$ cat config.mk
export PLATFORM = asap7
export DESIGN_NAME = wb_char_printer
export DESIGN_NICKNAME = d
export VERILOG_FILES = /design/src/rtl/wb_char_printer_pkg.sv /design/src/rtl/wb_char_printer_fifo.sv /design/src/rtl/wb_char_printer.sv
export SDC_FILE = /design/constraint.sdc
export NUM_CORES = 1
export LEC_CHECK = 0
export BUFFER_PORTS_ARGS = -buffer_cell BUFx2_ASAP7_75t_R
export CORE_ASPECT_RATIO = 0.8
export CORE_MARGIN = 1.5
export CORE_UTILIZATION = 59
export CORNER = TC
export CTS_CLUSTER_SIZE = 14
export DETAILED_ROUTE_END_ITERATION = 6
export GPL_ROUTABILITY_DRIVEN = 0
export HOLD_SLACK_MARGIN = 8.0
export PLACE_DENSITY = 0.83
export SLEW_MARGIN = 5
export SYNTH_ARGS = -nofsm -noshare
export SYNTH_HDL_FRONTEND = slang
export SYNTH_SLANG_ARGS = --single-unit
$ cat constraint.sdc
# times in ps, capacitances in fF
create_clock -name clock -period 530 [get_ports clock]
set_input_delay 106 -clock clock [delete_from_list [all_inputs] [get_ports clock]]
set_output_delay 106 -clock clock [all_outputs]
set_load 1 [all_outputs]
$ cat src/rtl/wb_char_printer_pkg.sv
// Shared register map, STATUS field positions and printer FSM states.
// No logic; constants and types only.
// Imported by the character printer top level.
package printer_pkg;

    localparam logic [2:0] REG_DATA   = 3'h0;
    localparam logic [2:0] REG_STATUS = 3'h4;

    localparam int ST_EMPTY_BIT = 8;
    localparam int ST_FULL_BIT  = 9;
    localparam int ST_BUSY_BIT  = 10;
    localparam int ST_OVF_BIT   = 11;

    typedef enum logic [1:0] {
        IDLE   = 2'd0,
        SETUP  = 2'd1,
        STROBE = 2'd2,
        HOLD   = 2'd3
    } prn_state_e;

endpackage

$ cat src/rtl/wb_char_printer_fifo.sv
// Generic synchronous FIFO with level, full and empty flags.
// Push visible on the output one cycle later; head read combinationally.
// Push when full and pop when empty are ignored; the caller decides policy.
module printer_fifo #(
    parameter int  DATA_W = 8,
    parameter int  DEPTH  = 16,
    localparam int AW     = $clog2(DEPTH)
) (
    input  logic              clk_i,
    input  logic              rst_ni,
    input  logic              push_i,
    input  logic [DATA_W-1:0] push_dat_i,
    input  logic              pop_i,
    output logic [DATA_W-1:0] pop_dat_o,
    output logic              full_o,
    output logic              empty_o,
    output logic [AW:0]       level_o
);

    localparam logic [AW-1:0] PTR_ONE = AW'(1);
    localparam logic [AW:0]   LVL_ONE = (AW + 1)'(1);

    logic [DATA_W-1:0] mem_q [DEPTH];
    logic [AW-1:0]     wr_ptr_q, wr_ptr_d;
    logic [AW-1:0]     rd_ptr_q, rd_ptr_d;
    logic [AW:0]       level_q, level_d;
    logic              push_ok, pop_ok;

    assign full_o    = (level_q == (AW + 1)'(DEPTH));
    assign empty_o   = (level_q == '0);
    assign level_o   = level_q;
    assign pop_dat_o = mem_q[rd_ptr_q];
    assign push_ok   = push_i & ~full_o;
    assign pop_ok    = pop_i & ~empty_o;

    // Pointer and level next-state; pointers wrap naturally at DEPTH.
    always_comb begin
        wr_ptr_d = wr_ptr_q;
        rd_ptr_d = rd_ptr_q;
        level_d  = level_q;
        if (push_ok) wr_ptr_d = wr_ptr_q + PTR_ONE;
        if (pop_ok)  rd_ptr_d = rd_ptr_q + PTR_ONE;
        case ({push_ok, pop_ok})
            2'b10:   level_d = level_q + LVL_ONE;
            2'b01:   level_d = level_q - LVL_ONE;
            default: level_d = level_q;
        endcase
    end

    // Pointer and level registers.
    always_ff @(posedge clk_i or negedge rst_ni) begin
        if (!rst_ni) begin
            wr_ptr_q <= '0;
            rd_ptr_q <= '0;
            level_q  <= '0;
        end else begin
            wr_ptr_q <= wr_ptr_d;
            rd_ptr_q <= rd_ptr_d;
            level_q  <= level_d;
        end
    end

    // Storage array; contents need no reset since level gates every read.
    always_ff @(posedge clk_i) begin
        if (push_ok) mem_q[wr_ptr_q] <= push_dat_i;
    end

endmodule

$ cat src/rtl/wb_char_printer.sv
// Wishbone-fed character printer: buffers bytes and replays them on mprj_io[7:0] with a paced strobe.
// Ack one cycle after a hit; each byte occupies 1+SETUP+STROBE+HOLD cycles on the pads.
// Full FIFO drops and flags overflow; with PRINTER_BACKPRESSURE_EN defined the write ack is held until space frees.
module wb_char_printer #(
    parameter logic [31:0] BASE_ADDR  = 32'h3000_0100,
    parameter int          DEPTH      = 16,
    parameter int          SETUP_CYC  = 4,
    parameter int          STROBE_CYC = 4,
    parameter int          HOLD_CYC   = 4
) (
    input  logic        clock,
    input  logic        resetb,
    input  logic        wbs_cyc_i,
    input  logic        wbs_stb_i,
    input  logic        wbs_we_i,
    input  logic [3:0]  wbs_sel_i,
    input  logic [31:0] wbs_adr_i,
    input  logic [31:0] wbs_dat_i,
    output logic        wbs_ack_o,
    output logic [31:0] wbs_dat_o,
    output logic [7:0]  io_data_o,
    output logic        io_strobe_o,
    output logic [7:0]  io_oeb_o
);

    import printer_pkg::*;

    localparam int LVL_W   = $clog2(DEPTH) + 1;
    localparam int MAX_CYC = (SETUP_CYC > STROBE_CYC)
                           ? ((SETUP_CYC > HOLD_CYC) ? SETUP_CYC : HOLD_CYC)
                           : ((STROBE_CYC > HOLD_CYC) ? STROBE_CYC : HOLD_CYC);
    localparam int CNT_W   = (MAX_CYC > 1) ? $clog2(MAX_CYC) : 1;

    localparam logic [CNT_W-1:0] SETUP_LD  = CNT_W'(SETUP_CYC - 1);
    localparam logic [CNT_W-1:0] STROBE_LD = CNT_W'(STROBE_CYC - 1);
    localparam logic [CNT_W-1:0] HOLD_LD   = CNT_W'(HOLD_CYC - 1);
    localparam logic [CNT_W-1:0] CNT_ONE   = CNT_W'(1);

    // Wishbone side
    logic        ack_q, ack_d;
    logic [31:0] dat_q, dat_d;
    logic        ovf_q, ovf_d;
    logic [7:0]  oeb_q, oeb_d;
    logic        wb_hit, sel_data, sel_status;
    logic        data_wr, status_rd, status_wr;
    logic        push, wr_stall, ovf_set;
    logic [31:0] status_word;

    // FIFO
    logic             fifo_pop;
    logic [7:0]       fifo_head;
    logic             fifo_full, fifo_empty;
    logic [LVL_W-1:0] fifo_level;

    // Printer FSM
    prn_state_e       state_q, state_d;
    logic [CNT_W-1:0] cnt_q, cnt_d;
    logic [7:0]       data_q, data_d;
    logic             strobe_q, strobe_d;

    logic unused_bits;
    assign unused_bits = ^{wbs_sel_i[3:1], wbs_dat_i[31:12], wbs_dat_i[10:8]};

    // A held request is not re-evaluated in the ack cycle, so one request gets one ack.
    assign wb_hit     = wbs_cyc_i & wbs_stb_i & (wbs_adr_i[31:3] == BASE_ADDR[31:3]) & ~ack_q;
    assign sel_data   = (wbs_adr_i[2:0] == REG_DATA);
    assign sel_status = (wbs_adr_i[2:0] == REG_STATUS);
    assign data_wr    = wb_hit & wbs_we_i & sel_data & wbs_sel_i[0];
    assign status_rd  = wb_hit & ~wbs_we_i & sel_status;
    assign status_wr  = wb_hit & wbs_we_i & sel_status;
    assign push       = data_wr & ~fifo_full;

`ifdef PRINTER_BACKPRESSURE_EN
    assign wr_stall = data_wr & fifo_full;
    assign ovf_set  = 1'b0;
`else
    assign wr_stall = 1'b0;
    assign ovf_set  = data_wr & fifo_full;
`endif

    // STATUS word assembled from live FIFO and FSM state.
    always_comb begin
        status_word               = '0;
        status_word[7:0]          = 8'(fifo_level);
        status_word[ST_EMPTY_BIT] = fifo_empty;
        status_word[ST_FULL_BIT]  = fifo_full;
        status_word[ST_BUSY_BIT]  = (state_q != IDLE);
        status_word[ST_OVF_BIT]   = ovf_q;
    end

    // Bus response, sticky overflow and pad enable next-state.
    always_comb begin
        ack_d = wb_hit & ~wr_stall;
        dat_d = status_rd ? status_word : 32'h0;
        ovf_d = ovf_q;
        if (ovf_set) begin
            ovf_d = 1'b1;
        end else if (status_wr && wbs_dat_i[ST_OVF_BIT]) begin
            ovf_d = 1'b0;
        end
        oeb_d = push ? 8'h00 : oeb_q;
    end

    // Bus-side registers.
    always_ff @(posedge clock or negedge resetb) begin
        if (!resetb) begin
            ack_q <= 1'b0;
            dat_q <= 32'h0;
            ovf_q <= 1'b0;
            oeb_q <= 8'hFF;
        end else begin
            ack_q <= ack_d;
            dat_q <= dat_d;
            ovf_q <= ovf_d;
            oeb_q <= oeb_d;
        end
    end

    printer_fifo #(
        .DATA_W (8),
        .DEPTH  (DEPTH)
    ) u_fifo (
        .clk_i      (clock),
        .rst_ni     (resetb),
        .push_i     (push),
        .push_dat_i (wbs_dat_i[7:0]),
        .pop_i      (fifo_pop),
        .pop_dat_o  (fifo_head),
        .full_o     (fifo_full),
        .empty_o    (fifo_empty),
        .level_o    (fifo_level)
    );

    // Printer sequencing: pop, setup, strobe, hold, sharing one down-counter.
    always_comb begin
        state_d  = state_q;
        cnt_d    = cnt_q;
        data_d   = data_q;
        strobe_d = strobe_q;
        fifo_pop = 1'b0;
        case (state_q)
            IDLE: begin
                if (!fifo_empty) begin
                    fifo_pop = 1'b1;
                    data_d   = fifo_head;
                    state_d  = SETUP;
                    cnt_d    = SETUP_LD;
                end
            end
            SETUP: begin
                if (cnt_q == '0) begin
                    state_d  = STROBE;
                    strobe_d = 1'b1;
                    cnt_d    = STROBE_LD;
                end else begin
                    cnt_d = cnt_q - CNT_ONE;
                end
            end
            STROBE: begin
                if (cnt_q == '0) begin
                    state_d  = HOLD;
                    strobe_d = 1'b0;
                    cnt_d    = HOLD_LD;
                end else begin
                    cnt_d = cnt_q - CNT_ONE;
                end
            end
            HOLD: begin
                if (cnt_q == '0) begin
                    state_d = IDLE;
                end else begin
                    cnt_d = cnt_q - CNT_ONE;
                end
            end
            default: begin
                state_d  = IDLE;
                strobe_d = 1'b0;
            end
        endcase
    end

    // Printer registers; reset drops strobe and data immediately.
    always_ff @(posedge clock or negedge resetb) begin
        if (!resetb) begin
            state_q  <= IDLE;
            cnt_q    <= '0;
            data_q   <= 8'h00;
            strobe_q <= 1'b0;
        end else begin
            state_q  <= state_d;
            cnt_q    <= cnt_d;
            data_q   <= data_d;
            strobe_q <= strobe_d;
        end
    end

    assign wbs_ack_o   = ack_q;
    assign wbs_dat_o   = dat_q;
    assign io_data_o   = data_q;
    assign io_strobe_o = strobe_q;
    assign io_oeb_o    = oeb_q;

endmodule

==> results of run 1 <==
## critical path, stage by stage (launching register included)
cell and delay [ps]:
DFFASRHQNx1 78, AND4x1 36, AND2x2 28, OR3x1 34, OR3x2 50, AND2x2 29, FAx1 43, NAND2x1 16
OR3x1 31, OA22x2 26, XNOR2x2 28
## layout make-up
| class | count | share of cell area |
|---|---|---|
| multi-input combinational | 580 | 0.439 |
| sequential | 166 | 0.397 |
| timing repair buffer | 83 | 0.0484 |
| clock buffer | 24 | 0.0401 |
| inverter | 85 | 0.0285 |
| tap | 92 | 0.0206 |
| tie | 61 | 0.0205 |
| clock inverter | 7 | 0.00637 |
## state kept, by name (all words and copies together) (netlist names)
signal           count
u_fifo.wr_ptr_q      4
io_strobe_o          1
wbs_ack_o            1
u_fifo.level_o       5
ovf_q                1
io_oeb_o             1
io_data_o            8
state_q              2
wbs_dat_o            9
cnt_q                2
u_fifo.mem_q       128
u_fifo.rd_ptr_q      4
## logic make-up (layout without fill, tap and decap cells)
logic type,after synthesis,after routing
compound gates,237,237
xor+xnor,12,12
fa+ha+maj,1,1
buf+inv,183,199
flops,166,166
other cells,2,61
simple gates,330,330
## cell usage in the layout, fill, tap and decap left out, types with 3 or more instances in the layout
| cell type | n |
|---|---|
| XNOR2x2 | 12 |
| BUFx10 | 18 |
| BUFx3 | 8 |
| OR3x2 | 3 |
| OR3x1 | 26 |
| OR4x1 | 23 |
| INVx3 | 5 |
| BUFx24 | 3 |
| TIEHIx1 | 38 |
| NAND2x1 | 180 |
| OAI21x1 | 9 |
| DFFASRHQNx1 | 38 |
| OR4x2 | 4 |
| NOR2x1 | 18 |
| OR5x2 | 4 |
| DFFHQNx1 | 128 |
| OR2x2 | 5 |
| OA21x2 | 123 |
| OA211x2 | 43 |
| TIELOx1 | 23 |
| OR5x1 | 12 |
| AND2x2 | 40 |
| AND4x1 | 5 |
| AO33x2 | 5 |
| BUFx2 | 75 |
| OA22x2 | 7 |
| AND3x1 | 6 |
| AO21x1 | 45 |
| INVx1 | 85 |
## metal layers
layer	vias to the layer above	share of wire	GRT usage	wire length, um
M7	-	0	0	0
M3	591	0.45	0.186	1110
M2	4423	0.37	0.234	909
M6	4	0.00081	0	2
M1	3141	-	-	-
M4	107	0.14	0.0363	339
M5	6	0.046	0.0298	113
## report_power, final
group / switching, mW / internal (mW)
Clock: 0.144 / 0.214
Combinational: 0.0123 / 0.00524
Sequential: 0.00000000130 / 0.334
Total: 0.156 / 0.554
## stage by stage
step | total power [mW] | std cells
2_1_floorplan | 0.356 | 990
4_1_cts | 0.710 | 1098
5_1_grt | 0.723 | 1098
3_5_place_dp | 0.363 | 1067
6_report | 0.710 | 1098
3_3_place_gp | 0.362 | 1067
## final timing paths
check / startpoint / to / slack, ps / cells after the start
min reg2reg: ovf_q / ovf_q / 59 / 1
max reg2reg: u_fifo.level_o[3] / u_fifo.level_o[4] / 112 / 10
min in group clock: ovf_q / ovf_q / 59 / 1
max in group asynchronous: resetb / io_oeb_o[6] / 400 / 1
max: u_fifo.level_o[3] / u_fifo.level_o[4] / 112 / 10
min: resetb / cnt_q[1] / 49 / 1
==> impl_metrics.yaml, run 1 <==
finish:
  register_area_um2: 51.7
  fin_util: 0.659
  fillers: 981
  area_growth_pct: 8.40
  drive_above_1_share: 0.358
  final_nets: 1068
  final_area_um2: 130
  multi_input_area_um2: 57.3
  antennaDiodeCount: 0
grt:
  grt_pass1_wl_um: 3810
  gr-usage-all-layers: 0.0994
  grt_overflow: 0
  grt_max_degree: 55
  grt_pass1_vias: 7416
synthesis:
  async_reset_ff_frac: 0.229
  ys_types: 35
  synth_commonest_cells: "NAND2x1 (180), DFFHQNx1 (128), OA21x2 (123)"
  synthFlopType: "DFFHQNx1"
  yosysTopAreaCell: "DFFHQNx1"
  synth_area_leaders: "DFFHQNx1 (31%), NAND2x1 (13%), DFFASRHQNx1 (12%), OA21x2 (10%), BUFx2 (4.7%)"
  synthAdderAreaFrac: 0.00170
  ys_ff_latch: 166
  seq_area_frac_synth: 0.430
  synth_comb_area_leader: "simple AND/OR/NAND/NOR gates"
  synth_area_um2: 120
  yosysMostFrequentCell: "NAND2x1"
  synth_compound_area_frac: 0.207
  yosys_warnings: 1
  synthCells: 931
  synth_simple_gate_area_frac: 0.251
  synth_top_area_frac: 0.310
  syn_avg_cell_area_um2: 0.129
  synth-xor-area-share: 0.0160
worst_setup_path:
  crit_path_start_kind: "flip-flop"
  cp-end-kind: "flip-flop"
  worstPathArrival_ps: 488
  cp.required_ps: 600
  cp_max_fo: 8
  worst-setup-path-type: "flip-flop to flip-flop"
cts:
  htree_levels: 4
  clock_path_buffers: 2
  cts_resized: 0
  clk_latency_ps: 86
  path_clk_slew_ps: 17
  cts_sinks: 166
  post-cts-setup-buffer-count: 0
  hold_buffers: 0
  cts_made_buffers: 17
  cts-root-buf: "BUFx4"
  cts_tree: "done"
detailed_routing:
  drtAntennaViolNets: 0
  drt_wl_total_um: 2470
  vias: 8272
  drtIter0Drc: 193
  drc: 0
  dr.pass1.iters: 4
  vias_per_cell: 7.53
  wl_per_cell_um: 2.25
timing:
  fin_crit_sh: 0.788
  period_minus_slack_ps: 418
  drv_slew: 0
  maxSlewHeadroom: 0.414
  skew_ps: 5.98
  setup_viol_count_final: 0
  hold_viol_final: 0
  setup_slack_ps: 112
  rsz0062_at_grt: "false"
  max_freq_mhz: 2400
  fin_setup_tns_ps: 0
  tightest_slew_ps: 187
  hold_ws_ps: 49.1
run_status:
  outcome: "finished clean"
die:
  die_w_um: 19.0
  ios: 123
  start_util: 0.608
  rows: 46
  dieArea_um2: 299
  core_um2: 198
  die_h_um: 15.8
power_and_ir_drop:
  vdd_drop_max_uv: 3720
  p_per_area_nw_per_um2: 5450
  cellLeakagePower_nw: 132
flow_run:
  max_cap_violations: 0
placement:
  placed_area_um2: 124
  place.port_buffers: 73
  dpl.hpwl_um: 1650
  place_ws_ps: 43.6
hold_path:
  min_path_type: "primary input to asynchronous set/reset pin"
No activity file was read; power rests on OpenSTA's default activity.
==> run 2: changes to the inputs <==
--- a/config.mk
+++ b/config.mk
@@ -5,16 +5,17 @@
 export SDC_FILE = /design/constraint.sdc
 export NUM_CORES = 1
 export LEC_CHECK = 0
+export ABC_AREA = 1
 export BUFFER_PORTS_ARGS = -buffer_cell BUFx2_ASAP7_75t_R
 export CORE_ASPECT_RATIO = 0.8
 export CORE_MARGIN = 1.5
-export CORE_UTILIZATION = 59
+export CORE_UTILIZATION = 53
 export CORNER = TC
 export CTS_CLUSTER_SIZE = 14
 export DETAILED_ROUTE_END_ITERATION = 6
 export GPL_ROUTABILITY_DRIVEN = 0
 export HOLD_SLACK_MARGIN = 8.0
-export PLACE_DENSITY = 0.83
+export PLACE_DENSITY = 0.78
 export SLEW_MARGIN = 5
 export SYNTH_ARGS = -nofsm -noshare
 export SYNTH_HDL_FRONTEND = slang
==> constraint.sdc (replaced) <==
# times in ps, capacitances in fF
create_clock -name clock -period 347 [get_ports clock]
set_input_delay 69.4 -clock clock [delete_from_list [all_inputs] [get_ports clock]]
set_output_delay 69.4 -clock clock [all_outputs]
set_load 1 [all_outputs]
==> impl_metrics.yaml, run 2 <==
finish:
  antennaDiodeCount: 0
  register_area_um2: 51.7
  multi_input_area_um2: 55.9
  final_nets: 1145
  largest-register: "u_fifo.mem_q"
  area_growth_pct: 10.9
  final_area_um2: 136
  layout_common_cells: "NOR2x1 (153), AO21x1 (148), INVx1 (134), DFFHQNx1 (128), BUFx2 (75)"
  drive_above_1_share: 0.293
  fillers: 1197
  largest_reg_flops: 128
  final_common_cell: "NOR2x1"
timing:
  hold_viol_final: 0
  rsz0062_at_grt: "true"
  max_freq_mhz: 2920
  hold_ws_ps: 12.7
  maxSlewHeadroom: 0.649
  skew_ps: 8.13
  drv_slew: 0
  tightest_slew_ps: 112
  fin_crit_sh: 0.987
  setup_viol_count_final: 0
  period_minus_slack_ps: 342
synthesis:
  synth_top_area_frac: 0.303
  yosysMostFrequentCell: "NOR2x1"
  yosysTopAreaCell: "DFFHQNx1"
  synthFlopType: "DFFHQNx1"
  seq_area_frac_synth: 0.421
  synth_area_um2: 123
  yosys_warnings: 1
  synthCells: 955
  ys_types: 37
  syn_avg_cell_area_um2: 0.129
  ys_ff_latch: 166
  synth_area_leaders: "DFFHQNx1 (30%), DFFASRHQNx1 (12%), NOR2x1 (11%), AO21x1 (11%), INVx1 (4.7%)"
  synth_commonest_cells: "NOR2x1 (157), AO21x1 (148), INVx1 (133)"
  async_reset_ff_frac: 0.229
grt:
  grt_pass1_vias: 7416
  grt_overflow: 0
  grt_pass1_wl_um: 3610
  gr-usage-all-layers: 0.0836
  grt_max_degree: 34
run_status:
  outcome: "finished clean"
worst_setup_path:
  slowest_stage: "DFFASRHQNx1"
  cp_common_cell: "NAND2x2"
  worstPathArrival_ps: 413
  cp_max_fo: 8
  worst-setup-path-type: "flip-flop to flip-flop"
  cp_num_buf_inv: 3
  cp.required_ps: 418
  crit_cells: 14
  cp-end-kind: "flip-flop"
  crit_chain: "NAND2x2, INVx2, NAND2x2, NOR2x2, NAND2x2, NOR3x2, NAND2x2, INVx4, NAND2x2, NOR2x2, AND3x4, BUFx12f, NOR2x2, AO21x1"
  ff2ff_path_depth: 14
  cpPeakStageDelay_ps: 72
  critPathTopFamily: "simple AND/OR/NAND/NOR gates"
  crit_path_start_kind: "flip-flop"
die:
  die_h_um: 16.6
  start_util: 0.536
  ios: 123
  dieArea_um2: 333
  die_w_um: 20.0
  core_um2: 230
  rows: 50
hold_path:
  min_path_type: "primary input to asynchronous set/reset pin"
detailed_routing:
  dr.pass1.iters: 4
  vias: 8227
  drt_wl_total_um: 2430
  drtAntennaViolNets: 0
  wl_per_cell_um: 2.05
  drc: 0
  drtIter0Drc: 267
  vias_per_cell: 6.95
cts:
  cts-root-buf: "BUFx4"
  cts_made_buffers: 17
  htree_levels: 4
  clock_path_buffers: 2
  path_clk_slew_ps: 17
  cts_sinks: 166
  clk_latency_ps: 87
  cts_tree: "done"
placement:
  placed_area_um2: 130
  place.port_buffers: 73
  dpl.hpwl_um: 1650
power_and_ir_drop:
  p_per_area_nw_per_um2: 7720
  cellLeakagePower_nw: 139
  vdd_drop_max_uv: 3360
  p_total_mw: 1.05
flow_run:
  max_cap_violations: 0
## run 2: final cells by class
| type | count | share of cell area |
|---|---|---|
| inverters | 140 | 0.0458 |
| flip-flops and latches | 166 | 0.379 |
| tie cells | 61 | 0.0196 |
| clock inverters | 9 | 0.00545 |
| clock buffers | 23 | 0.0335 |
| multi-input cells | 556 | 0.410 |
| well taps | 100 | 0.0214 |
| repair buffers | 129 | 0.0854 |
## run 2: layer usage
metal  wire, um  vias up  GRT usage
M1            -     3214          -
M2          945     4393      0.203
M3         1080      517      0.156
M4          298      103     0.0209
M5          107        0     0.0293
M6            0        0          0
M7            0        -          0
## run 2: through the flow
step	utilization	setup TNS [ps]	worst slack (ps)	std cells
2_1_floorplan	-	0	15.1	1014
3_3_place_gp	0.565	0	0.790	1142
3_5_place_dp	0.565	-94.4	-5.64	1142
4_1_cts	0.588	0	7.21	1175
5_1_grt	0.594	-169	-6.49	1184
6_report	0.594	0	4.64	1184
## run 2: cell families (layout without fill, tap and decap cells)
| family | Yosys count | after routing | share of synthesized area |
|---|---|---|---|
| XOR/XNOR | 11 | 11 | 0.0147 |
| other | 2 | 61 | 0.000711 |
| buffers and inverters | 231 | 301 | 0.128 |
| AND/OR/NAND/NOR | 256 | 256 | 0.194 |
| adder cells (fa/ha/maj) | 1 | 1 | 0.00166 |
| AO/OA/AOI/OAI | 288 | 288 | 0.240 |
| flip-flops | 166 | 166 | 0.421 |
## run 2: power by group
group	leakage, nW	internal [mW]	switching, mW
combinational	97.9	0.0111	0.0245
clock	7.61	0.282	0.221
sequential	33.4	0.515	0.000000000133
## run 2: path summary, 6_finish.rpt
path	startpoint	endpoint	slack (ps)
setup / recovery	wbs_ack_o	u_fifo.mem_q[14][1]	5
hold / removal	resetb	u_fifo.level_o[3]	13
setup reg to reg	wbs_ack_o	u_fifo.mem_q[14][1]	5
hold reg to reg	io_data_o[4]	io_data_o[4]	56
max in group asynchronous	resetb	cnt_q[1]	248
min in group clock	wbs_dat_i[2]	u_fifo.mem_q[12][2]	17
## run 2: repair_timing
| action | 4_1_cts | 5_1_grt |
|---|---|---|
| endpoints found under the hold margin | 21 | 0 |
| endpoints found under the setup margin | 0 | 56 |
| gates resized for setup | 0 | 17 |
| setup buffers | 0 | 3 |
| hold buffers | 1 | 0 |
==> run 3: changes to the inputs <==
--- a/config.mk
+++ b/config.mk
@@ -8,7 +8,7 @@
 export ABC_AREA = 1
 export BUFFER_PORTS_ARGS = -buffer_cell BUFx2_ASAP7_75t_R
 export CORE_ASPECT_RATIO = 0.8
-export CORE_MARGIN = 1.5
+export CORE_MARGIN = 1
 export CORE_UTILIZATION = 53
 export CORNER = TC
 export CTS_CLUSTER_SIZE = 14
==> impl_metrics.yaml, run 3 (synthesis gave the netlist of run 2 again) <==
timing:
  rsz0062_at_grt: "true"
  fin_crit_sh: 0.978
  max_freq_mhz: 2950
  period_minus_slack_ps: 339
  setup_viol_count_final: 0
  tightest_slew_ps: 110
  drv_slew: 0
  hold_ws_ps: 12.9
  fin_setup_tns_ps: 0
  skew_ps: 6.39
  maxSlewHeadroom: 0.655
  hold_viol_final: 0
detailed_routing:
  drt_wl_total_um: 2210
  dr.pass1.iters: 5
  vias_per_cell: 6.82
  drtAntennaViolNets: 0
  wl_m3_um: 983
  drc: 0
  wl_per_cell_um: 1.87
  vias: 8044
  wl_m2_um: 889
  wl_m4_um: 257
  drtIter0Drc: 197
die:
  ios: 123
  dieArea_um2: 297
  die_h_um: 15.6
  start_util: 0.537
  die_w_um: 19.0
  rows: 50
  core_um2: 229
worst_setup_path:
  cpPeakStageDelay_ps: 71
  worstPathArrival_ps: 416
  ff2ff_path_depth: 12
  regToRegStartpoint: "wbs_ack_o"
  crit_chain: "BUFx3, INVx2, OR4x1, NOR2x1, AND3x1, AND3x1, NAND2x1, INVx1, NAND2x1, NAND2x2, NOR2x1, AO21x1"
  cp.required_ps: 424
  crit_path_start_kind: "flip-flop"
  cp_max_fo: 8
  crit_start: "wbs_ack_o"
  worst-setup-path-type: "flip-flop to flip-flop"
  cp-end-kind: "flip-flop"
  reg2reg_to: "u_fifo.level_o[3]"
  slowest_stage: "DFFASRHQNx1"
  r2r_setup_slack_ps: 8
  endpoint: "u_fifo.level_o[3]"
grt:
  grt_overflow: 0
  grt_pass1_wl_um: 3520
  grt_pass1_vias: 7408
  grt_max_degree: 34
  gr-usage-all-layers: 0.0909
power_and_ir_drop:
  p_per_area_nw_per_um2: 7900
  p_total_mw: 1.07
  p_switching_uw: 257
  cellLeakagePower_nw: 136
  pwr-share-seq: 0.480
  vdd_drop_max_uv: 3930
  intPower_uw: 816
  swShare: 0.239
  clockPowerShare: 0.488
  pwr-share-comb: 0.033
finish:
  largest-register: "u_fifo.mem_q"
  finalNonFillerCells: 1179
  fin_util: 0.593
  final_nets: 1140
  area_growth_pct: 10.4
  final_common_cell: "NOR2x1"
  layout_common_cells: "NOR2x1 (157), AO21x1 (148), INVx1 (133), DFFHQNx1 (128), BUFx2 (79)"
  antennaDiodeCount: 0
  drive_above_1_share: 0.287
  largest_reg_flops: 128
run_status:
  outcome: "finished clean"
cts:
  clk_latency_ps: 86
  path_clk_slew_ps: 19
  clock_path_buffers: 2
  htree_levels: 4
  cts_made_buffers: 17
  cts_sinks: 166
  cts_tree: "done"
  cts-root-buf: "BUFx4"
flow_run:
  max_cap_violations: 0
placement:
  place.port_buffers: 73
  dp.cells: 1138
  dpl.hpwl_um: 1580
hold_path:
  min_path_type: "primary input to asynchronous set/reset pin"
[run 3: metrics by stage]
| stage | worst slack [ps] | instance area (um^2) |
|---|---|---|
| 4_1_cts | 4.19 | 135 |
| 5_1_grt | -2.29 | 136 |
| 3_5_place_dp | -3.95 | 129 |
| 6_report | 7.58 | 136 |
| 3_3_place_gp | 2.33 | 129 |
| 2_1_floorplan | 15.1 | 126 |
[run 3: worst min path at each step]
| stage | from | endpoint | slack [ps] | depth (start not counted) |
|---|---|---|---|---|
| CTS | resetb | wbs_dat_o[2] | 13 | 2 |
| floorplan | resetb | io_oeb_o[6] | 43 | 0 |
| finish | resetb | wbs_dat_o[2] | 13 | 2 |
| detailed placement | io_data_o[6] | io_data_o[6] | 57 | 1 |
| global route | resetb | wbs_dat_o[2] | 11 | 2 |
| global placement | io_data_o[2] | io_data_o[2] | 57 | 1 |
[run 3: cell type report]
type | instances | area [um^2]
clock buffers | 22 | 4.59
clock inverters | 10 | 1.40
fillers | 1181 | 93.1
inverters | 140 | 6.25
multi-input cells | 556 | 55.6
flip-flops and latches | 166 | 51.7
well taps | 100 | 2.92
tie cells | 61 | 2.67
repair buffers | 124 | 10.7
[run 3: per-layer routing]
layer	track usage	part of all wire
M7	0	0
M6	0	0
M5	0.0254	0.036
M4	0.0236	0.12
M3	0.172	0.44
M2	0.225	0.40
[run 3: timing repair]
action,in CTS,in global routing
setup endpoints to repair,0,56
endpoints found under the hold margin,21,0
hold buffers,1,0
setup buffers,0,3
gates resized for setup,0,6
[run 3: power groups by stage]
stage               sequential, mW  combinational [mW]  clock [mW]
floorplan                    0.532              0.0238           0
global placement             0.532              0.0344           0
detailed placement           0.532              0.0346           0
CTS                          0.515              0.0347       0.526
global route                 0.514              0.0374       0.544
finish                       0.515              0.0351       0.524
[run 3: worst max-delay path: cells and delay by family, from the launching register on]
family	cells	cell delay, ps
flops	1	71
simple gates	8	186
compound gates	1	24
buf+inv	3	47
